File: config.mk
export PLATFORM = ihp-sg13g2
export DESIGN_NAME = mul_share_ctrl_flat
export DESIGN_NICKNAME = d
export VERILOG_FILES = /design/src/rtl/mul_share_pkg.sv /design/src/rtl/mul_share_if.sv /design/src/rtl/rr_arbiter.sv /design/src/rtl/mul_share_ctrl.sv /design/src/flat_wrapper.sv
export SDC_FILE = /design/constraint.sdc
export NUM_CORES = 1
export LEC_CHECK = 0
export ABC_AREA = 1
export ABC_CLOCK_PERIOD_IN_PS = 3500
export BUFFER_PORTS_ARGS = -buffer_cell sg13g2_buf_4
export CAP_MARGIN = 20
export CORE_AREA = 24 24 153 283
export DETAILED_ROUTE_END_ITERATION = 8
export DIE_AREA = 0 0 177 307
export PLACE_DENSITY = 0.87
export SLEW_MARGIN = 20
export SYNTH_ARGS = -nofsm -noshare
export SYNTH_HDL_FRONTEND = slang
export SYNTH_SLANG_ARGS = --single-unit
File: constraint.sdc
create_clock -name clk -period 3.5 [get_ports clk]
set_input_delay 0.35 -clock clk [delete_from_list [all_inputs] [get_ports clk]]
set_output_delay 0.35 -clock clk [all_outputs]
set_load 0.02 [all_outputs]
File: src/rtl/mul_share_pkg.sv
// Shared types and constants for the multiplier-sharing controller.
package mul_share_pkg;

    localparam int OPW     = 34;
    localparam int PRODW   = 2 * OPW;
    localparam int MUL_LAT = 19;

    typedef enum logic [2:0] {
        IDLE,
        START,
        WAIT,
        CAPT,
        RESP
    } state_t;

    // A lone requester still needs a 1-bit id.
    function automatic int id_width(input int n);
        return (n > 1) ? $clog2(n) : 1;
    endfunction

endpackage

File: src/rtl/mul_share_if.sv
// Requester/consumer side of the shared multiplier: operand offers in, tagged products out.
interface mul_share_if #(
    parameter int NREQ = 4,
    parameter int OPW  = mul_share_pkg::OPW
);
    import mul_share_pkg::*;

    localparam int IDW = id_width(NREQ);

    logic [NREQ-1:0]     req_valid;
    logic [NREQ-1:0]     req_ready;
    logic [NREQ*OPW-1:0] req_a;
    logic [NREQ*OPW-1:0] req_b;
    logic                rsp_valid;
    logic                rsp_ready;
    logic [IDW-1:0]      rsp_id;
    logic [2*OPW-1:0]    rsp_prod;

    modport master (
        output req_valid, req_a, req_b, rsp_ready,
        input  req_ready, rsp_valid, rsp_id, rsp_prod
    );

    modport slave (
        input  req_valid, req_a, req_b, rsp_ready,
        output req_ready, rsp_valid, rsp_id, rsp_prod
    );

endinterface

File: src/rtl/rr_arbiter.sv
// Combinational round-robin pick: first requester after last_grant, wrapping.
module rr_arbiter #(
    parameter int NREQ = 4,
    parameter int IDW  = 2
) (
    input  logic [NREQ-1:0] req,
    input  logic [IDW-1:0]  last_grant,
    input  logic            enable,
    output logic [NREQ-1:0] grant,
    output logic [IDW-1:0]  grant_idx,
    output logic            grant_any
);

    logic [IDW-1:0] pos;

    // The last winner is visited last (k == NREQ), giving it lowest priority.
    always_comb begin
        // NOTE: every variable written here gets a default first, so no path leaves one unassigned and infers a latch.
        grant     = '0;
        grant_idx = '0;
        grant_any = 1'b0;
        pos       = '0;
        for (int k = 1; k <= NREQ; k++) begin
            pos = IDW'((int'(last_grant) + k) % NREQ);
            if (enable && !grant_any && req[pos]) begin
                grant[pos] = 1'b1;
                grant_idx  = pos;
                grant_any  = 1'b1;
            end
        end
    end

endmodule

File: src/rtl/mul_share_ctrl.sv
// Round-robin front end for one serial signed multiplier: accept, start, wait fixed latency,
// capture before the multiplier's free-running counter overwrites it, then hand back with id.
module mul_share_ctrl #(
    parameter int NREQ    = 4,
    parameter int OPW     = mul_share_pkg::OPW,
    parameter int MUL_LAT = mul_share_pkg::MUL_LAT
) (
    input  logic              clk,
    input  logic              rst,
    mul_share_if.slave        bus,
    output logic              busy,
    output logic              mul_start,
    output logic [OPW-1:0]    mul_a,
    output logic [OPW-1:0]    mul_b,
    input  logic [2*OPW-1:0]  mul_s
);
    import mul_share_pkg::*;

    localparam int IDW  = id_width(NREQ);
    localparam int CNTW = $clog2(MUL_LAT);

    state_t           state_q, state_d;
    logic [CNTW-1:0]  cnt;
    logic [IDW-1:0]   last_grant;
    logic [IDW-1:0]   rsp_id_q;
    logic [2*OPW-1:0] rsp_prod_q;

    logic [NREQ-1:0]  grant;
    logic [IDW-1:0]   grant_idx;
    logic             grant_any;

    rr_arbiter #(
        .NREQ (NREQ),
        .IDW  (IDW)
    ) u_arb (
        .req        (bus.req_valid),
        .last_grant (last_grant),
        .enable     (state_q == IDLE),
        .grant      (grant),
        .grant_idx  (grant_idx),
        .grant_any  (grant_any)
    );

    // Reset leaves last_grant at the top index so requester 0 wins first.
    always_ff @(posedge clk) begin
        // NOTE: sequential state uses non-blocking assignments so every register samples pre-edge values.
        if (rst) begin
            state_q    <= IDLE;
            cnt        <= '0;
            last_grant <= IDW'(NREQ - 1);
            mul_a      <= '0;
            mul_b      <= '0;
            rsp_id_q   <= '0;
            rsp_prod_q <= '0;
        end else begin
            state_q <= state_d;
            case (state_q)
                IDLE: if (grant_any) begin
                    mul_a      <= bus.req_a[grant_idx*OPW +: OPW];
                    mul_b      <= bus.req_b[grant_idx*OPW +: OPW];
                    rsp_id_q   <= grant_idx;
                    last_grant <= grant_idx;
                end
                START:   cnt        <= '0;
                WAIT:    cnt        <= cnt + 1'b1;
                CAPT:    rsp_prod_q <= mul_s;
                default: ;
            endcase
        end
    end

    always_comb begin
        state_d       = state_q;
        bus.req_ready = '0;
        bus.rsp_valid = 1'b0;
        busy          = 1'b1;
        mul_start     = 1'b0;
        unique case (state_q)
            IDLE: begin
                busy          = 1'b0;
                bus.req_ready = grant;
                if (grant_any) state_d = START;
            end
            START: begin
                mul_start = 1'b1;
                state_d   = WAIT;
            end
            // Leaving at MUL_LAT-2 puts CAPT exactly on the first valid-product cycle.
            WAIT:    if (cnt == CNTW'(MUL_LAT - 2)) state_d = CAPT;
            CAPT:    state_d = RESP;
            RESP: begin
                bus.rsp_valid = 1'b1;
                if (bus.rsp_ready) state_d = IDLE;
            end
            default: state_d = IDLE;
        endcase
    end

    assign bus.rsp_id   = rsp_id_q;
    assign bus.rsp_prod = rsp_prod_q;

    a_grant_onehot: assert property (@(posedge clk) disable iff (rst) $onehot0(bus.req_ready));
    a_start_pulse:  assert property (@(posedge clk) disable iff (rst) mul_start |=> !mul_start);

endmodule
File: src/flat_wrapper.sv
// flat-port wrapper written by rule: the top's interface ports become plain ports
module mul_share_ctrl_flat import mul_share_pkg::*;
#(
    parameter int NREQ    = 4,
    parameter int OPW     = mul_share_pkg::OPW,
    parameter int MUL_LAT = mul_share_pkg::MUL_LAT
)
  (clk, rst, busy, mul_start, mul_a, mul_b, mul_s, bus_req_valid, bus_req_a, bus_req_b, bus_rsp_ready, bus_req_ready, bus_rsp_valid, bus_rsp_id, bus_rsp_prod);
  mul_share_if #(.NREQ(NREQ), .OPW(OPW)) bus_i ();
  input  logic clk;
  input  logic rst;
  output logic busy;
  output logic mul_start;
  output logic [OPW-1:0] mul_a;
  output logic [OPW-1:0] mul_b;
  input  logic [2*OPW-1:0] mul_s;
  input wire logic [$bits(bus_i.req_valid)-1:0] bus_req_valid;
  input wire logic [$bits(bus_i.req_a)-1:0] bus_req_a;
  input wire logic [$bits(bus_i.req_b)-1:0] bus_req_b;
  input wire logic [$bits(bus_i.rsp_ready)-1:0] bus_rsp_ready;
  output wire logic [$bits(bus_i.req_ready)-1:0] bus_req_ready;
  output wire logic [$bits(bus_i.rsp_valid)-1:0] bus_rsp_valid;
  output wire logic [$bits(bus_i.rsp_id)-1:0] bus_rsp_id;
  output wire logic [$bits(bus_i.rsp_prod)-1:0] bus_rsp_prod;
  assign bus_i.req_valid = bus_req_valid;
  assign bus_i.req_a = bus_req_a;
  assign bus_i.req_b = bus_req_b;
  assign bus_i.rsp_ready = bus_rsp_ready;
  assign bus_req_ready = bus_i.req_ready;
  assign bus_rsp_valid = bus_i.rsp_valid;
  assign bus_rsp_id = bus_i.rsp_id;
  assign bus_rsp_prod = bus_i.rsp_prod;
  mul_share_ctrl #(.NREQ(NREQ), .OPW(OPW), .MUL_LAT(MUL_LAT)) u_core (.clk(clk), .rst(rst), .bus(bus_i), .busy(busy), .mul_start(mul_start), .mul_a(mul_a), .mul_b(mul_b), .mul_s(mul_s));
endmodule
==> out/qor.yml, run 1 <==
worstRegToRegCells: 18
post-route-period-util: 0.811
io_buffers: 491
final_util: 0.816
timing.critical_path.to: "u_core.mul_b[29]$_SDFFE_PP0P_"
critPathLaunchType: "flip-flop"
rsz0062_at_grt: "false"
r2r_start: "u_core.last_grant[0]$_SDFFE_PP1P_"
drc_errors: 0
finalCriticalPeriod_ps: 2840
hold_viol: 0
first_pass_iters: 5
outcome: "finished with violations"
metal2_length_mm: 28.5
placementRows: 67
initial_core_util: 0.526
layout.nets: 2334
antenna_cells: 0
power.leakage_uw: 0.623
cts_buffer_depth: 3
yosysWarnings: 1
ir_worst_vdd_v: 0.00854
die_h_um: 307
dp_cells: 1936
num_vias: 11038
drive_gt1_frac: 0.291
required_ps: 3740
grt_pass1_vias: 11026
grt_start_max_net_pins: 17
max_slew.worst_pin.slew_ps: 434
hold_path_class: "input pin to flip-flop"
viasPerCell: 5.53
slew_headroom: 0.827
clkPwrFrac: 0.178
seq_power_share: 0.287
die_w_um: 177
dp_hpwl_mm: 50.2
cap_violations: 0
antenna_found_initial: 0
rrSetupSlack_ps: 660
power_density_nw_per_um2: 419
yosysUniqueCellTypes: 32
yosys.area.top_type: "dfrbpq_1"
grt-ovfl-total: 0
violations: "max-fanout violations"
synth_area_leaders: "dfrbpq_1 (42%), nand3_1 (11%), nand2_1 (8.6%)"
critPathArrivalTime_ps: 3080
ys.flop_type: "dfrbpq_1"
p_int_uw: 6700
synth.avg_cell_area_um2: 13.6
cts_buffers: 49
ant_nets: 0
yosysSeqAreaShare: 0.423
layout_setup_ws_ps: 662
synth.most_common_cell: "nand3_1"
crit_start: "u_core.last_grant[0]$_SDFFE_PP1P_"
final_cells: 1997
gp_congestion: 0.650
syn2layout_area_growth_pct: 55.2
drt-total-wl_mm: 60.7
switchingPower_uw: 4450
synth_top_area_share: 0.423
grt_first_pass_wirelength_mm: 86.4
track_usage: 0.148
synthCells: 1262
setup_tns_ps: 0
num_tap_cells: 0
worstPathMaxFanout: 8
slew_viol_final: 0
wl_per_cell_um: 30.4
drv_fanout: 1
skew_ps: 8.87
clk_pin_slew_ps: 30
swShare: 0.399
combPwrFrac: 0.535
cts_root_buf: "buf_8"
drtIter0Drc: 774
cts_sinks: 148
hold_slack_ps: 139
clk_latency_ps: 370
dpl_worst_slack_ps: 792
wl_metal4_mm: 3.38
holdBufCountCts: 0
setup_viol: 0
max_freq_mhz: 352
ys_ff_latch: 148
synth_area_um2: 17100
core_um2: 32600
metal3_length_mm: 28.8
cts_tree: "built"
reg2reg_to: "u_core.mul_b[29]$_SDFFE_PP0P_"
cp-end-kind: "flip-flop"
synth_commonest_cells: "nand3_1 (203), nand2_1 (202), dfrbpq_1 (148), inv_1 (125), a21oi_1 (122)"
cts_setup_buffers: 0
post_cts_resized: 0
io_pins: 492
worstSetupPathType: "flip-flop to flip-flop"
die_area_um2: 54300
htree_levels: 5
routing by layer:
layer,track usage,part of all wire,vias to the layer above
Metal1,-,-,5548
Metal2,0.346,0.47,5067
Metal3,0.241,0.47,418
Metal4,0.0158,0.056,5
Metal5,0,0.00068,-
cell type report:
cell class,count,area [um^2]
timing repair buffer,632,8150
multi-input combinational,879,7840
sequential,148,7250
fill,1336,5980
clock buffer,49,1500
tie,148,1070
inverter,129,717
clock inverter,12,65.3
worst max-delay path: stages (launching register included):
cell      delay, ps
dfrbpq_1        290
buf_1           200
o21ai_1         150
nor2_1          140
inv_1            70
a21oi_2          90
nand2b_1        130
nand3_1         180
buf_1           210
buf_1           170
buf_1           160
buf_1           200
buf_1           200
buf_1           180
nand3_1         110
nand3_1          60
nand2_1          60
nor2b_1          70
nor2_1           40
per-stage QoR:
step	total power [uW]	instance area [um^2]
5_1_grt	11900	26600
2_1_floorplan	7640	18200
3_3_place_gp	8930	25000
3_5_place_dp	9070	25000
4_1_cts	11100	26600
6_report	11100	26600
layout by cell type (no fill, tap or decap), types with 2 or more instances in the layout:
cell type	Yosys	routed
buf_16	6	16
inv_4	2	2
nand3_1	203	203
a21oi_1	122	122
buf_4	10	491
tiehi	1	148
nor2_2	14	14
buf_8	13	33
o21ai_1	106	106
nand2_2	3	3
dfrbpq_1	148	148
nor2b_1	37	37
nand2b_2	15	15
nand4_1	4	4
nand2_1	202	202
nand2b_1	83	83
inv_2	2	2
nand3b_1	37	37
nor2_1	39	39
inv_1	125	137
buf_1	49	140
a21oi_2	2	2
nor3_1	4	4
flip-flops by register name, summed over array words and instances (netlist names):
| signal | flops |
|---|---|
| u_core.mul_b | 34 |
| u_core.bus.rsp_prod | 68 |
| u_core.state_q | 3 |
| u_core.cnt | 5 |
| u_core.last_grant | 2 |
| u_core.mul_a | 34 |
| u_core.bus.rsp_id | 2 |
power groups by stage:
| stage | Combinational (uW) | Clock (uW) | Sequential, uW |
|---|---|---|---|
| global placement | 5740 | 0 | 3200 |
| finish | 5960 | 1980 | 3200 |
| global route | 6560 | 2070 | 3230 |
| floorplan | 4250 | 0 | 3390 |
| detailed placement | 5860 | 0 | 3210 |
| CTS | 5910 | 1990 | 3200 |
worst min-delay path by stage:
stage / startpoint / endpoint / slack [ps] / cells after the start
floorplan: u_core.state_q[2]$_SDFFE_PP0P_ / u_core.state_q[0]$_SDFFE_PP0P_ / 280 / 1
global placement: u_core.bus.rsp_prod[6]$_SDFFE_PP0P_ / u_core.bus.rsp_prod[6]$_SDFFE_PP0P_ / 280 / 2
detailed placement: u_core.bus.rsp_prod[57]$_SDFFE_PP0P_ / u_core.bus.rsp_prod[57]$_SDFFE_PP0P_ / 280 / 2
CTS: bus_req_a[76] / u_core.mul_a[8]$_SDFFE_PP0P_ / 110 / 3
global route: rst / u_core.mul_b[16]$_SDFFE_PP0P_ / 120 / 2
finish: rst / u_core.mul_b[16]$_SDFFE_PP0P_ / 140 / 2
kinds of logic (layout without fill, tap and decap cells):
| logic type | after synthesis | in the layout | share of synthesized area |
|---|---|---|---|
| flip-flops | 148 | 148 | 0.423 |
| AO/OA/AOI/OAI | 232 | 232 | 0.124 |
| XOR/XNOR | 2 | 2 | 0.00169 |
| AND/OR/NAND/NOR | 645 | 645 | 0.332 |
| buffers and inverters | 234 | 822 | 0.119 |
| other | 1 | 148 | 0.000424 |
(Power assumes the default switching activity.)
==> inputs of run 2 (changes only) <==
Settings changed: ABC_CLOCK_PERIOD_IN_PS 3500 to 2400, CORE_AREA 24 24 153 283 to 24 24 163 304, DIE_AREA 0 0 177 307 to 0 0 187 328, PLACE_DENSITY 0.87 to 0.79.
Clock period 3.5 ns to 2.4 ns, I/O delays scaled along.
==> run 2 against run 1 <==
The flow still finishes with violations (max-fanout violations). Global-route usage decreased by 2.2 points. Largest power group unchanged. Design area increased by 0.94%. Power increased by 48%. Non-clock buffer count increased by 22. Critical path depth decreased by 1. Critical path type unchanged. Register-to-register slack got worse by 470 ps. Via count decreased by 1.1%. Clock skew increased by 4.2 ps. Flip-flop and latch count unchanged. Core utilization decreased by 12 points. Die area increased by 13%.
==> out/qor.yml, run 2 (synthesis gave the netlist of run 1 again) <==
combPwrFrac: 0.543  # +0.008
gp_congestion: 0.647  # -0.46%
grt_start_max_net_pins: 17  # unchanged
drc_errors: 0  # unchanged
ir_worst_vdd_v: 0.0194  # +130%
syn2layout_area_growth_pct: 56.7
reg2reg_to: "u_core.mul_a[28]$_SDFFE_PP0P_"
violations: "max-fanout violations"
drv_fanout: 1  # unchanged
wl_per_cell_um: 29.2  # -4.1%
viasPerCell: 5.41  # -2.2%
worstPathMaxFanout: 8  # unchanged
clkPwrFrac: 0.175  # -0.003
antenna_cells: 0  # unchanged
num_vias: 10913  # -1.1%
htree_levels: 5  # unchanged
die_area_um2: 61300  # +13%
fillCellCount: 1899  # +42%
dpl-instance-area_um2: 25200  # +0.79%
setup_viol: 0  # unchanged
clk_pin_slew_ps: 30  # about the same
seq_power_share: 0.282  # -0.005
cts_buffers: 49  # unchanged
grt-ovfl-total: 0  # unchanged
track_usage: 0.126  # -0.0216
dp_hpwl_mm: 50.3  # +0.28%
placementRows: 73  # +9.0%
core_um2: 38300  # +17%
max_freq_mhz: 452  # +28%
critPathArrivalTime_ps: 2470  # -610 ps
holdPathEnd: "u_core.mul_b[14]$_SDFFE_PP0P_"
slew_headroom: 0.829  # +0.00182
power_density_nw_per_um2: 615  # +47%
mostFrequentLayoutCell: "buf_4"
slew_viol_final: 0  # unchanged
grt_pass1_vias: 11020  # -0.054%
crit_path_max_incr_delay_ps: 270  # -20 ps
cp-end-kind: "flip-flop"
dp_cells: 1955  # +0.98%
ant_nets: 0  # unchanged
hold_path_class: "input pin to flip-flop"
finalCriticalPeriod_ps: 2210  # -625 ps
path_cells: "buf_2, nand2_1, o21ai_1, nor2_1, nor2_1, a21oi_2, nand2b_1, nand3_1, nand2_2, buf_4, buf_1, buf_1, nand2b_1, nand3_1, nand2_1, nor2b_1, nor2_1"
worstRegToRegCells: 17  # -1
hold_viol: 0  # unchanged
largest_reg_flops: 68  # unchanged
required_ps: 2660  # -1080 ps
worstSetupPathType: "flip-flop to flip-flop"
antenna_found_initial: 0  # unchanged
final_cells: 2019  # +1.1%
cap_violations: 0  # unchanged
num_tap_cells: 0  # unchanged
r2r_start: "u_core.last_grant[0]$_SDFFE_PP1P_"
holdBufCountCts: 0  # unchanged
outcome: "finished with violations"
post-route-cell-area_um2: 26800  # +0.94%
die_w_um: 187  # +5.6%
cp_num_buf_inv: 4  # -4
drt-total-wl_mm: 58.9  # -3.0%
io_buffers: 491  # unchanged
first_pass_iters: 5  # unchanged
clk_latency_ps: 380  # about the same
cts_root_buf: "buf_8"
drive_gt1_frac: 0.296  # +0.00475
layout.nets: 2356  # +0.94%
switchingPower_uw: 6450  # +45%
die_h_um: 328  # +6.8%
critPathLaunchType: "flip-flop"
cpMaxStageDelayCell: "dfrbpq_1"
skew_ps: 13.0  # +4.15 ps
drtIter0Drc: 733  # -5.3%
cts_sinks: 148  # unchanged
worstHoldStart: "rst"
swShare: 0.391  # -0.00804
power.leakage_uw: 0.935  # +50%
rrSetupSlack_ps: 190  # -470 ps
critPathTopFamily: "simple AND/OR/NAND/NOR gates"
initial_core_util: 0.448  # -0.0783
grt_first_pass_wirelength_mm: 83.6  # -3.3%
mostFrequentLayoutCells: "buf_4 (494), nand3_1 (203), nand2_1 (202)"
io_pins: 492  # unchanged
cts_tree: "built"
cts_buffer_depth: 3  # unchanged
max_slew.worst_pin.slew_ps: 430  # -4.56 ps
p_int_uw: 10000  # +50%
hold_depth: 2  # unchanged
post-route-period-util: 0.922  # +0.111
path_common_cell: "nor2_1"
run 2: worst max-delay path by stage:
stage                                      startpoint                             to  slack, ps  cells past startpoint
finish              u_core.last_grant[0]$_SDFFE_PP1P_  u_core.mul_a[28]$_SDFFE_PP0P_        190                     17
global route        u_core.last_grant[0]$_SDFFE_PP1P_  u_core.mul_b[24]$_SDFFE_PP0P_        -20                     17
CTS                 u_core.last_grant[0]$_SDFFE_PP1P_  u_core.mul_a[19]$_SDFFE_PP0P_         70                     18
detailed placement  u_core.last_grant[0]$_SDFFE_PP1P_  u_core.mul_a[19]$_SDFFE_PP0P_        140                     18
global placement    u_core.last_grant[0]$_SDFFE_PP1P_  u_core.mul_b[22]$_SDFFE_PP0P_        270                     17
floorplan           u_core.last_grant[0]$_SDFFE_PP1P_  u_core.mul_b[10]$_SDFFE_PP0P_        730                     17
run 2: per-stage QoR:
stage	hold WS (ps)	utilization	setup TNS (ps)	setup WS, ps	total power, uW
after floorplan	278	-	0	733	11100
after global placement	278	0.659	0	272	13300
after detailed placement	281	0.659	0	138	13500
after CTS	5.17	0.700	0	72.4	16400
after global routing	1.24	0.701	-39.8	-17.6	17700
final	36.1	0.701	0	187	16500
run 2: what timing repair did:
item	in CTS	in global routing
setup buffers	0	3
resized for setup	0	7
endpoints found under the setup margin	0	53
run 2: power by group through the flow:
stage                     sequential (uW)  combinational [uW]  clock [uW]
final                                4660                8960        2890
after global placement               4650                8600           0
after global routing                 4700                9910        3040
after floorplan                      4940                6200           0
after CTS                            4660                8820        2910
after detailed placement             4680                8770           0
run 2: layout make-up:
cell class                 instances  area [um^2]  area share
inverter                         129          719      0.0268
tie                              148         1070      0.0400
clock buffer                      49         1500      0.0560
clock inverter                    12         65.3     0.00243
timing repair buffer             654         8400       0.313
multi-input combinational        879         7840       0.292
sequential                       148         7250       0.270
run 2: worst reg2reg max path: stages (launching register included):
cell,delay (ps)
dfrbpq_1,270
buf_2,160
nand2_1,60
o21ai_1,80
nor2_1,60
nor2_1,130
a21oi_2,110
nand2b_1,110
nand3_1,210
nand2_2,100
buf_4,130
buf_1,160
buf_1,200
nand2b_1,90
nand3_1,50
nand2_1,60
nor2b_1,70
nor2_1,40
run 2: layer usage:
metal   vias to the layer above  GRT usage  share of wire  routed length, um
Metal1                     5588          -              -                  -
Metal2                     4999      0.297           0.48              28100
Metal3                      326      0.211           0.48              28300
Metal4                        0    0.00360          0.042               2460
Metal5                        -          0              0                  0
